==> src/rtl/led_pattern_gen.sv <==
// led_pattern_gen: prescaled LED pattern generator (rotate, bounce, binary count, Johnson fill)
// with a step counter and a wrap pulse when the pattern returns to its seed.
module led_pattern_gen #(
    parameter int WIDTH = 8,
    parameter int DIV_W = 16
) (
    input  logic             clk,
    input  logic             rst,
    input  logic             en,
    input  logic [1:0]       mode,
    input  logic             dir,
    input  logic [DIV_W-1:0] div,
    output logic [WIDTH-1:0] led,
    output logic             tick,
    output logic             wrap,
    output logic [WIDTH-1:0] step_cnt
);
    typedef enum logic [1:0] {ROTATE, BOUNCE, COUNT, FILL} mode_e;

    localparam logic [WIDTH-1:0] MSB = {1'b1, {(WIDTH-1){1'b0}}};

    function automatic logic [WIDTH-1:0] seed(input mode_e m);
        return (m == ROTATE || m == BOUNCE) ? MSB : '0;
    endfunction

    mode_e            mode_q, mode_d;
    logic [DIV_W-1:0] pcnt_q, pcnt_d;
    logic [WIDTH-1:0] led_q, led_d, step_q, step_d;
    logic             tick_q, tick_d, wrap_q, wrap_d, up_q, up_d;
    logic             mode_chg, go, turn, up_n;
    logic [WIDTH-1:0] rot, bnc, cnt, fil, adv;

    always_comb begin
        mode_d   = mode_e'(mode);
        mode_chg = mode_d != mode_q;
        go       = en && (pcnt_q >= div) && !mode_chg;
        rot      = dir ? {led_q[0], led_q[WIDTH-1:1]} : {led_q[WIDTH-2:0], led_q[WIDTH-1]};
        // The bounce turns around on the same tick it reaches an end, so no dwell.
        turn     = up_q ? led_q[WIDTH-1] : led_q[0];
        up_n     = up_q ^ turn;
        bnc      = up_n ? led_q << 1 : led_q >> 1;
        cnt      = dir ? led_q - WIDTH'(1) : led_q + WIDTH'(1);
        fil      = dir ? {~led_q[0], led_q[WIDTH-1:1]} : {led_q[WIDTH-2:0], ~led_q[WIDTH-1]};
        adv      = mode_q == ROTATE ? rot : mode_q == BOUNCE ? bnc : mode_q == COUNT ? cnt : fil;
        pcnt_d   = mode_chg ? '0 : !en ? pcnt_q : (pcnt_q >= div) ? '0 : pcnt_q + DIV_W'(1);
        led_d    = mode_chg ? seed(mode_d) : go ? adv : led_q;
        step_d   = mode_chg ? '0 : go ? step_q + WIDTH'(1) : step_q;
        up_d     = mode_chg ? 1'b0 : (go && mode_q == BOUNCE) ? up_n : up_q;
        tick_d   = go;
        wrap_d   = go && (adv == seed(mode_q));
    end

    always_ff @(posedge clk or posedge rst) begin
        if (rst) begin
            mode_q <= ROTATE;
            pcnt_q <= '0;
            led_q  <= MSB;
            step_q <= '0;
            tick_q <= 1'b0;
            wrap_q <= 1'b0;
            up_q   <= 1'b0;
        end else begin
            mode_q <= mode_d;
            pcnt_q <= pcnt_d;
            led_q  <= led_d;
            step_q <= step_d;
            tick_q <= tick_d;
            wrap_q <= wrap_d;
            up_q   <= up_d;
        end
    end

    assign led      = led_q;
    assign tick     = tick_q;
    assign wrap     = wrap_q;
    assign step_cnt = step_q;
endmodule
==> config.mk <==
export PLATFORM = asap7
export DESIGN_NAME = led_pattern_gen
export DESIGN_NICKNAME = d
export VERILOG_FILES = /design/src/rtl/led_pattern_gen.sv
export SDC_FILE = /design/constraint.sdc
export NUM_CORES = 1
export LEC_CHECK = 0
export BUFFER_PORTS_ARGS = -buffer_cell BUFx2_ASAP7_75t_R
export CORE_AREA = 1 1 10.2 10.4
export CORNER = WC
export CTS_BUF_LIST = BUFx8_ASAP7_75t_R
export DETAILED_ROUTE_END_ITERATION = 7
export DIE_AREA = 0 0 11.2 11.4
export PLACE_DENSITY = 0.79
export SLEW_MARGIN = 20
export SYNTH_ARGS = -nofsm -noshare
export SYNTH_HDL_FRONTEND = slang
export SYNTH_SLANG_ARGS = --single-unit
==> constraint.sdc <==
# times in ps, capacitances in fF
create_clock -name clk -period 732 [get_ports clk]
set_input_delay 73.2 -clock clk [delete_from_list [all_inputs] [get_ports clk]]
set_output_delay 73.2 -clock clk [all_outputs]
set_load 2 [all_outputs]
==> results of run 1 <==
state kept, by name (all words and copies together), names as in the netlist:
| name | cells |
|---|---|
| up_q | 1 |
| mode_q | 2 |
| tick | 1 |
| pcnt_q | 16 |
| wrap | 1 |
| step_cnt | 8 |
| led | 8 |
stage by stage:
| stage | utilization [%] | std cells | instance area, um^2 |
|---|---|---|---|
| floorplan | - | 375 | 46.1 |
| global placement | 58.7 | 461 | 49.2 |
| detailed placement | 58.7 | 461 | 49.2 |
| CTS | 60.1 | 469 | 50.4 |
| global route | 60.1 | 469 | 50.4 |
| finish | 60.1 | 469 | 50.4 |
cells by family after synthesis:
family	count (synthesis)	synth area share (%)
flops	37	31.5
buf+inv	59	8.02
simple gates	120	26.0
xor+xnor	20	7.30
fa+ha+maj	2	0.753
compound gates	100	26.3
other cells	1	0.0982
critical path: stages, from the launching register on:
cell and delay, ps:
DFFASRHQNx1 131, INVx1 51, FAx1 63, OR4x1 68, AND2x2 36, OA21x2 37
OR3x1 51, AO221x1 45, OA211x2 59, OAI22x1 24
worst max path at each step:
| stage | depth (start not counted) | start | slack [ps] | end |
|---|---|---|---|---|
| floorplan | 10 | led[0] | 152 | led[6] |
| global placement | 9 | led[1] | 143 | led[6] |
| detailed placement | 9 | led[1] | 135 | led[6] |
| CTS | 9 | led[1] | 136 | led[6] |
| global route | 9 | led[1] | 119 | led[6] |
| finish | 9 | led[1] | 131 | led[6] |
cell usage in the layout, fill, tap and decap left out, types with 8 or more instances in the layout:
cell type,count
NAND2x1,14
OR4x1,13
OAI22x1,8
DFFASRHQNx1,37
AND3x1,17
OA211x2,13
OA21x2,15
AO21x1,25
AND2x2,26
NOR2x1,10
TIEHIx1,37
XNOR2x2,10
OR3x1,11
OAI21x1,8
OR2x2,9
BUFx2,42
INVx1,32
routing by layer:
metal | vias up | GRT usage (%) | share of wire (%)
M1 | 1276 | - | -
M2 | 1890 | 20.6 | 38
M3 | 230 | 16.4 | 48
M4 | 27 | 2.22 | 11
M5 | 0 | 2.13 | 2.5
M6 | 0 | 0 | 0
M7 | - | 0 | 0
area by class of cell:
class,count,share of cell area [%]
multi-input combinational,242,53.4
sequential,37,27.8
timing repair buffer,42,6.08
tap,68,3.94
tie,37,3.21
inverter,35,3.18
clock buffer,6,2.08
clock inverter,2,0.232
power groups by stage:
stage | clock [mW] | combinational [mW] | sequential [mW]
2_1_floorplan | 0 | 0.0181 | 0.0281
5_1_grt | 0.0408 | 0.0221 | 0.0283
3_3_place_gp | 0 | 0.0207 | 0.0289
3_5_place_dp | 0 | 0.0209 | 0.0289
4_1_cts | 0.0392 | 0.0209 | 0.0282
6_report | 0.0387 | 0.0211 | 0.0283
==> results.json, run 1 <==
{
  "seqPwrFrac_pct": 32.1,
  "crit_fanout": 8,
  "worstHoldEndpoint": "mode_q[0]",
  "synth_area_leaders": "DFFASRHQNx1, AND2x2, AO21x1, XNOR2x2, OA21x2",
  "synth_most_common_cell": "DFFASRHQNx1",
  "pwr_density_cell_nw_per_um2": 1750,
  "hold_buffers": 0,
  "worstPathRequired_ps": 765,
  "ys_seq_elements": 37,
  "clk_latency_ps": 67,
  "min_path_cells": 1,
  "skew_ps": 3.35,
  "maxCapViolations": 0,
  "rows": 34,
  "synth.avg_cell_area_um2": 0.131,
  "drt_iter0_drc": 63,
  "core_area_um2": 83.8,
  "fin_crit_sh_pct": 82.1,
  "m4WireLength_um": 96,
  "synth_cells": 339,
  "max_clock_freq_mhz": 1660,
  "num_vias": 3423,
  "reg2reg_depth": 9,
  "clock-root-buffer": "BUFx8",
  "fill_cells": 458,
  "clock_sinks": 37,
  "gp_congestion": 0.616,
  "seq_area_um2": 14.0,
  "hold_viol": 0,
  "grt.total_usage_pct": 8.44,
  "place_ws_ps": 135,
  "drc_errors": 0,
  "post-dp-hpwl_um": 660,
  "diodes": 0,
  "clock_path_buffers": 2,
  "clk_pin_slew_ps": 22,
  "power_mw": 0.0880,
  "setup_viol": 0,
  "worst_pin_slew_ps": 195,
  "rsz0062_at_grt": "no",
  "initial_core_util_pct": 53.2,
  "r2r_setup_slack_ps": 131,
  "final_nets": 423,
  "slew-limit-headroom_pct": 39.2,
  "fin_crit_ps": 601,
  "synthArstFlopShare_pct": 100,
  "timing.rr.start": "led[1]",
  "dieHeight_um": 11.4,
  "cts_buffers": 5,
  "ctsResizeCount": 0,
  "arrival_ps": 634,
  "synth_area_um2": 44.6,
  "cts_tree": "done",
  "setup_ws_ps": 131,
  "power.internal_mw": 0.0586,
  "drive_gt1_share_pct": 37.9,
  "final.setup.tns_ps": 0,
  "ir_drop_mv": 0.895,
  "synth_top_area_share_pct": 31.5,
  "gr-total-overflow": 0,
  "switchingPower_mw": 0.0289,
  "die_area_um2": 128,
  "report.final.slew_viol_count": 0,
  "place.port_buffers": 39,
  "grt_max_degree": 21,
  "min_from": "mode[0]",
  "cp-end-kind": "flop",
  "status": "finished clean",
  "reg2reg_to": "led[6]",
  "worst-setup-path-type": "reg2reg",
  "area_growth_syn_to_layout_pct": 13.1,
  "multi_input_area_um2": 26.9,
  "die_w_um": 11.2,
  "io-pin-count": 40,
  "grt_pass1_vias": 3148,
  "grt_pass1_wl_mm": 1.43,
  "viasPerCell": 7.30,
  "h-tree-depth": 2,
  "ys_warn_count": 1,
  "ys_top_cells_by_count": "DFFASRHQNx1, INVx1, AND2x2",
  "min-delay-path-class": "in2reg",
  "drt-total-wl_um": 876,
  "firstDrtPassIters": 6,
  "comb_power_share_pct": 24.0,
  "wl_per_cell_um": 1.87,
  "fin_hold_ws_ps": 14.5,
  "ys_seq_area_share_pct": 31.5,
  "p_leak_nw": 549,
  "worstSetupStartpointType": "flop",
  "cts_setup_buffers": 0,
  "switching_share_pct": 32.9,
  "ant_nets": 0,
  "wl_m3_um": 420,
  "ys_types": 45,
  "wl_m2_um": 336,
  "synth_area_leader_cell": "DFFASRHQNx1",
  "synth_ff_type": "DFFASRHQNx1",
  "p_clk_share_pct": 43.9
}
Power figures use the tool's default switching activity.
==> inputs of run 2 (changes only) <==
Settings changed: PLACE_DENSITY 0.79 to 0.82.
Clock period 732 ps to 500 ps, I/O delays scaled along.
==> run 2 against run 1 <==
  * Clock skew barely moved
  * Flip-flop and latch count did not move
  * Largest power group unchanged
  * Non-clock buffer count rose by 56
  * Clock power rose by 48%
  * The flow now finishes with violations (setup timing)
  * Die area did not move
  * Largest cell class unchanged
==> results.json, run 2 (synthesized netlist as in run 1, its figures left out) <==
{
  "die_w_um": 11.2,
  "min_from": "mode[0]",
  "pwr_density_cell_nw_per_um2": 2440,
  "cp-end-kind": "flop",
  "wl_m2_um": 336,
  "maxCapViolations": 0,
  "final_nets": 480,
  "cts_tree": "done",
  "fin_area_um2": 54.8,
  "clock_path_buffers": 2,
  "final_cell_mix": "BUFx2, DFFASRHQNx1, TIEHIx1, INVx1, AND2x2",
  "topRoutingLayerUsed": "M5",
  "setup_viol": 8,
  "clk_latency_ps": 68,
  "ir_drop_mv": 1.20,
  "p_leak_nw": 644,
  "regMostFlops": "pcnt_q",
  "area_growth_syn_to_layout_pct": 23.0,
  "reg2reg_depth": 9,
  "core_area_um2": 83.8,
  "r2r_setup_slack_ps": -40,
  "worst_pin_slew_ps": 201,
  "drt_iter0_drc": 71,
  "grt_pass1_wl_mm": 1.54,
  "skew_ps": 3.35,
  "drive_gt1_share_pct": 45.9,
  "fin_crit_sh_pct": 108,
  "h-tree-depth": 2,
  "worst-setup-path-type": "reg2reg",
  "violations": "setup timing",
  "m4WireLength_um": 106,
  "min-delay-path-class": "in2reg",
  "grt_pass1_vias": 3428,
  "max_clock_freq_mhz": 1850,
  "place.port_buffers": 39,
  "worstPathRequired_ps": 541,
  "reg2reg_to": "wrap",
  "wl_m3_um": 482,
  "arrival_ps": 581,
  "clock-root-buffer": "BUFx8",
  "grt.total_usage_pct": 9.10,
  "cts_buffers": 5,
  "fin_crit_ps": 540,
  "ant_nets": 0,
  "slew-limit-headroom_pct": 37.1,
  "drc_errors": 0,
  "viasPerCell": 7.07,
  "worstSetupStartpointType": "flop",
  "rows": 34,
  "gp_congestion": 0.617,
  "crit_fanout": 5,
  "num_vias": 3717,
  "setup_ws_ps": -39.7,
  "fin_hold_ws_ps": 16.5,
  "post-dp-hpwl_um": 717,
  "final.setup.tns_ps": -116,
  "largest_register_ff_count": 16,
  "io-pin-count": 40,
  "fill_cells": 444,
  "drt-total-wl_um": 952,
  "status": "complete, but fails checks",
  "grt_max_degree": 29,
  "wl_per_cell_um": 1.81,
  "placed_area_um2": 52.9,
  "final_common_cell": "BUFx2",
  "dieHeight_um": 11.4,
  "worstHoldEndpoint": "mode_q[0]",
  "timing.rr.start": "led[0]",
  "rsz0062_at_grt": "yes",
  "gr-total-overflow": 0,
  "die_area_um2": 128,
  "min_path_cells": 2,
  "firstDrtPassIters": 4,
  "report.final.slew_viol_count": 0,
  "initial_core_util_pct": 53.2,
  "clock_sinks": 37,
  "diodes": 0,
  "clk_pin_slew_ps": 22,
  "hold_viol": 0
}
-- run 2: per-stage QoR --
step                      cells  setup WS (ps)  util, %  total power [mW]
after CTS                   522          -35.6     65.0             0.133
after global placement      509          -29.8     63.2            0.0754
after detailed placement    509          -39.8     63.2            0.0757
final                       526          -39.7     65.4             0.134
after global routing        526          -50.6     65.4             0.138
after floorplan             375          -38.9        -            0.0673
-- run 2: routing by layer --
layer	vias up	global-route usage, %
M6	0	0
M2	2028	20.6
M5	0	2.23
M7	-	0
M3	267	19.0
M4	30	2.35
M1	1392	-
-- run 2: final cells by class --
cell class	count	area, um^2	share of cell area (%)
Timing Repair Buffer	98	7.29	13.3
Clock inverter	2	0.117	0.213
Sequential cell	37	14.0	25.6
Tap cell	68	1.98	3.62
Inverter	35	1.71	3.11
Multi-Input combinational cell	243	27.0	49.3
Clock buffer	6	1.05	1.91
Tie cell	37	1.62	2.95
-- run 2: worst max-delay path by stage --
stage	start	end	slack [ps]	depth (start not counted)
2_1_floorplan	led[0]	led[6]	-39	10
3_3_place_gp	led[0]	led[6]	-30	9
3_5_place_dp	led[0]	led[6]	-40	9
4_1_cts	led[0]	led[6]	-36	9
5_1_grt	led[0]	led[6]	-51	9
6_report	led[0]	wrap	-40	9
-- run 2: timing repair --
item,4_1_cts,5_1_grt
hold buffers,2,0
pin swaps,9,12
gates resized for setup,1,2
setup endpoints to repair,13,23
gates cloned,1,0
hold endpoints to repair,2,0
setup buffers,2,4
-- run 2: critical path, stage by stage, from the launching register on --
cell	delay [ps]
DFFASRHQNx1	117
INVx6	20
FAx1	50
BUFx2	49
OR4x1	51
AND2x2	35
XNOR2x2	42
AO221x1	40
AND5x1	60
AND5x2	49
-- run 2: where the power goes --
group | internal, mW | switching, mW | leakage, nW
registers | 0.0394 | 0.00119 | 68.4
logic | 0.0166 | 0.0188 | 555
clock network | 0.0328 | 0.0243 | 21.2
==> inputs of run 3 (changes only) <==
Settings changed: CELL_PAD_IN_SITES_DETAIL_PLACEMENT set to 1, CELL_PAD_IN_SITES_GLOBAL_PLACEMENT set to 2, CORE_AREA 1 1 10.2 10.4 to 1 1 12.3 12.5, DIE_AREA 0 0 11.2 11.4 to 0 0 13.3 13.5.
==> run 3 against run 2 <==
  * Worst hold slack got worse by 0.40 ps
  * The run still ends with setup timing unresolved
  * Register-to-register slack about the same
  * Clock power about the same
  * Flip-flop and latch count unchanged
  * Combinational power increased by 2%
  * Critical path type unchanged
  * Utilization decreased by 22 points
  * Final area increased by 1.5%
  * Critical path depth increased by 1
  * Highest routed layer unchanged
  * Sequential power about the same
  * Die area increased by 41%
  * Clock skew increased by 0.71 ps
==> results.json, run 3 (synthesized netlist as in run 1, its figures left out) <==
{
  "status": "complete, but fails checks",
  "violations": "setup timing",
  "worst_pin_slew_ps": 185,
  "cts_buffers": 5,
  "crit_fanout": 5,
  "fin_crit_sh_pct": 108,
  "dp_cells": 527,
  "h-tree-depth": 2,
  "seqPwrFrac_pct": 30.2,
  "dieHeight_um": 13.5,
  "clock_path_buffers": 2,
  "die_w_um": 13.3,
  "cp-end-kind": "flop",
  "min_path_cells": 2,
  "num_vias": 3656,
  "rsz0062_at_grt": "yes",
  "fin_crit_ps": 541,
  "worst-setup-path-type": "reg2reg",
  "switching_share_pct": 33.2,
  "pwr_density_cell_nw_per_um2": 2410,
  "reg2reg_depth": 10,
  "place.port_buffers": 39,
  "switchingPower_mw": 0.0447,
  "final_common_cell": "BUFx2",
  "drt-total-wl_mm": 1.09,
  "min-delay-path-class": "in2reg",
  "core_area_um2": 127,
  "worstHoldEndpoint": "mode_q[0]",
  "clk_pin_slew_ps": 22,
  "arrival_ps": 581,
  "gp_congestion": 0.560,
  "skew_ps": 4.06,
  "drt_iter0_drc": 56,
  "grt_pass1_vias": 3536,
  "power.internal_mw": 0.0891,
  "r2r_setup_slack_ps": -41,
  "drive_gt1_share_pct": 46.0,
  "slew-limit-headroom_pct": 42.2,
  "initial_core_util_pct": 35.0,
  "wl_per_cell_um": 1.99,
  "regMostFlops": "pcnt_q",
  "ant_nets": 0,
  "worstSetupStartpointType": "flop",
  "grt_pass1_wl_mm": 1.75,
  "crit_path_max_incr_delay_ps": 117,
  "p_leak_nw": 652,
  "final_cells": 545,
  "crit_buf_inv": 2,
  "io-pin-count": 40,
  "cp_top_family": "simple AND/OR/NAND/NOR gates",
  "report.final.slew_viol_count": 0,
  "worstPathRequired_ps": 540,
  "post-route-util_pct": 43.7,
  "clock_sinks": 37,
  "viasPerCell": 6.71,
  "fin_area_um2": 55.7,
  "comb_power_share_pct": 27.4,
  "setup_ws_ps": -41.0,
  "diodes": 0,
  "min_from": "mode[0]",
  "rows": 42,
  "gr-total-overflow": 0,
  "crit_slowest_cell": "DFFASRHQNx1",
  "path_cells": "INVx6 > FAx1 > OR4x1 > AND2x2 > BUFx3 > NOR3x1 > OR3x1 > AO221x1 > OA211x2 > AND5x2",
  "grt.total_usage_pct": 7.59,
  "maxCapViolations": 0,
  "final_cell_mix": "BUFx2, DFFASRHQNx1, TIEHIx1, INVx1, AND2x2",
  "hold_viol": 0,
  "fill_cells": 854,
  "cts_tree": "done",
  "timing.rr.start": "led[0]",
  "die_area_um2": 180,
  "firstDrtPassIters": 3,
  "placed_area_um2": 53.6,
  "max_clock_freq_mhz": 1850,
  "drc_errors": 0,
  "grt_max_degree": 27,
  "largest_register_ff_count": 16,
  "setup_viol": 3,
  "area_growth_syn_to_layout_pct": 24.9,
  "clk_latency_ps": 69,
  "clock-root-buffer": "BUFx8",
  "final_nets": 483,
  "reg2reg_to": "wrap",
  "p_clk_share_pct": 42.5,
  "post-dp-hpwl_um": 829,
  "ir_drop_mv": 1.09
}
-- run 3: cell types whose count changed in the layout (fill, tap and decap cells not counted) --
cell     change
BUFx6f       +1
BUFx2        -2
BUFx3        +3
AOI21x1      +1
-- run 3: layout make-up --
cell class / count / area (um^2) / area share [%]
Tie cell: 37 / 1.62 / 2.91
Tap cell: 84 / 2.45 / 4.40
Multi-Input combinational cell: 244 / 27.1 / 48.8
Clock inverter: 2 / 0.117 / 0.210
Sequential cell: 37 / 14.0 / 25.2
Clock buffer: 6 / 1.05 / 1.89
Inverter: 35 / 1.71 / 3.06
Timing Repair Buffer: 100 / 7.55 / 13.6
-- run 3: per-stage QoR --
stage,hold WS (ps),power (mW),setup TNS (ps),setup slack [ps]
4_1_cts,14.2,0.135,-75.1,-38.4
6_report,16.1,0.134,-83.3,-41.0
2_1_floorplan,31.1,0.0673,-72.1,-38.9
5_1_grt,14.3,0.140,-160,-52.4
3_3_place_gp,63.7,0.0763,-138,-37.1
3_5_place_dp,64.6,0.0766,-163,-41.4
-- run 3: worst max path at each step --
stage                     cells past startpoint     end    from  slack (ps)
after floorplan                              10  led[6]  led[0]         -39
after global placement                        9  led[6]  led[0]         -37
after CTS                                     9  led[6]  led[0]         -38
final                                        10    wrap  led[0]         -41
after detailed placement                      9  led[6]  led[0]         -41
after global routing                          9  led[6]  led[0]         -52
-- run 3: power groups by stage --
stage	Sequential (mW)	Clock, mW	Combinational, mW
6_report	0.0405	0.0570	0.0368
3_3_place_gp	0.0414	0	0.0349
3_5_place_dp	0.0415	0	0.0352
5_1_grt	0.0406	0.0606	0.0386
2_1_floorplan	0.0410	0	0.0263
4_1_cts	0.0405	0.0584	0.0358
-- run 3: timing repair --
item / CTS / global route
setup buffers: 1 / 5
gates resized for setup: 0 / 5
hold buffers: 2 / 0
setup endpoints to repair: 13 / 24
cloned: 1 / 1
hold endpoints to repair: 2 / 0
pin swaps: 6 / 9
-- run 3: worst register-to-register path: cells and delay by family, from the launching register on --
family                   cells  stage delay, ps
adder cells (fa/ha/maj)      1              51
AND/OR/NAND/NOR              5             211
AO/OA/AOI/OAI                2              85
buffers and inverters        2              50
flip-flops                   1             117
-- run 3: routing by layer --
layer	track usage (%)	vias up	wire, um
M7	0	-	0
M6	0	0	0
M5	2.09	0	27
M4	1.74	23	63
M3	15.3	147	530
M2	17.9	2086	465
M1	-	1400	-
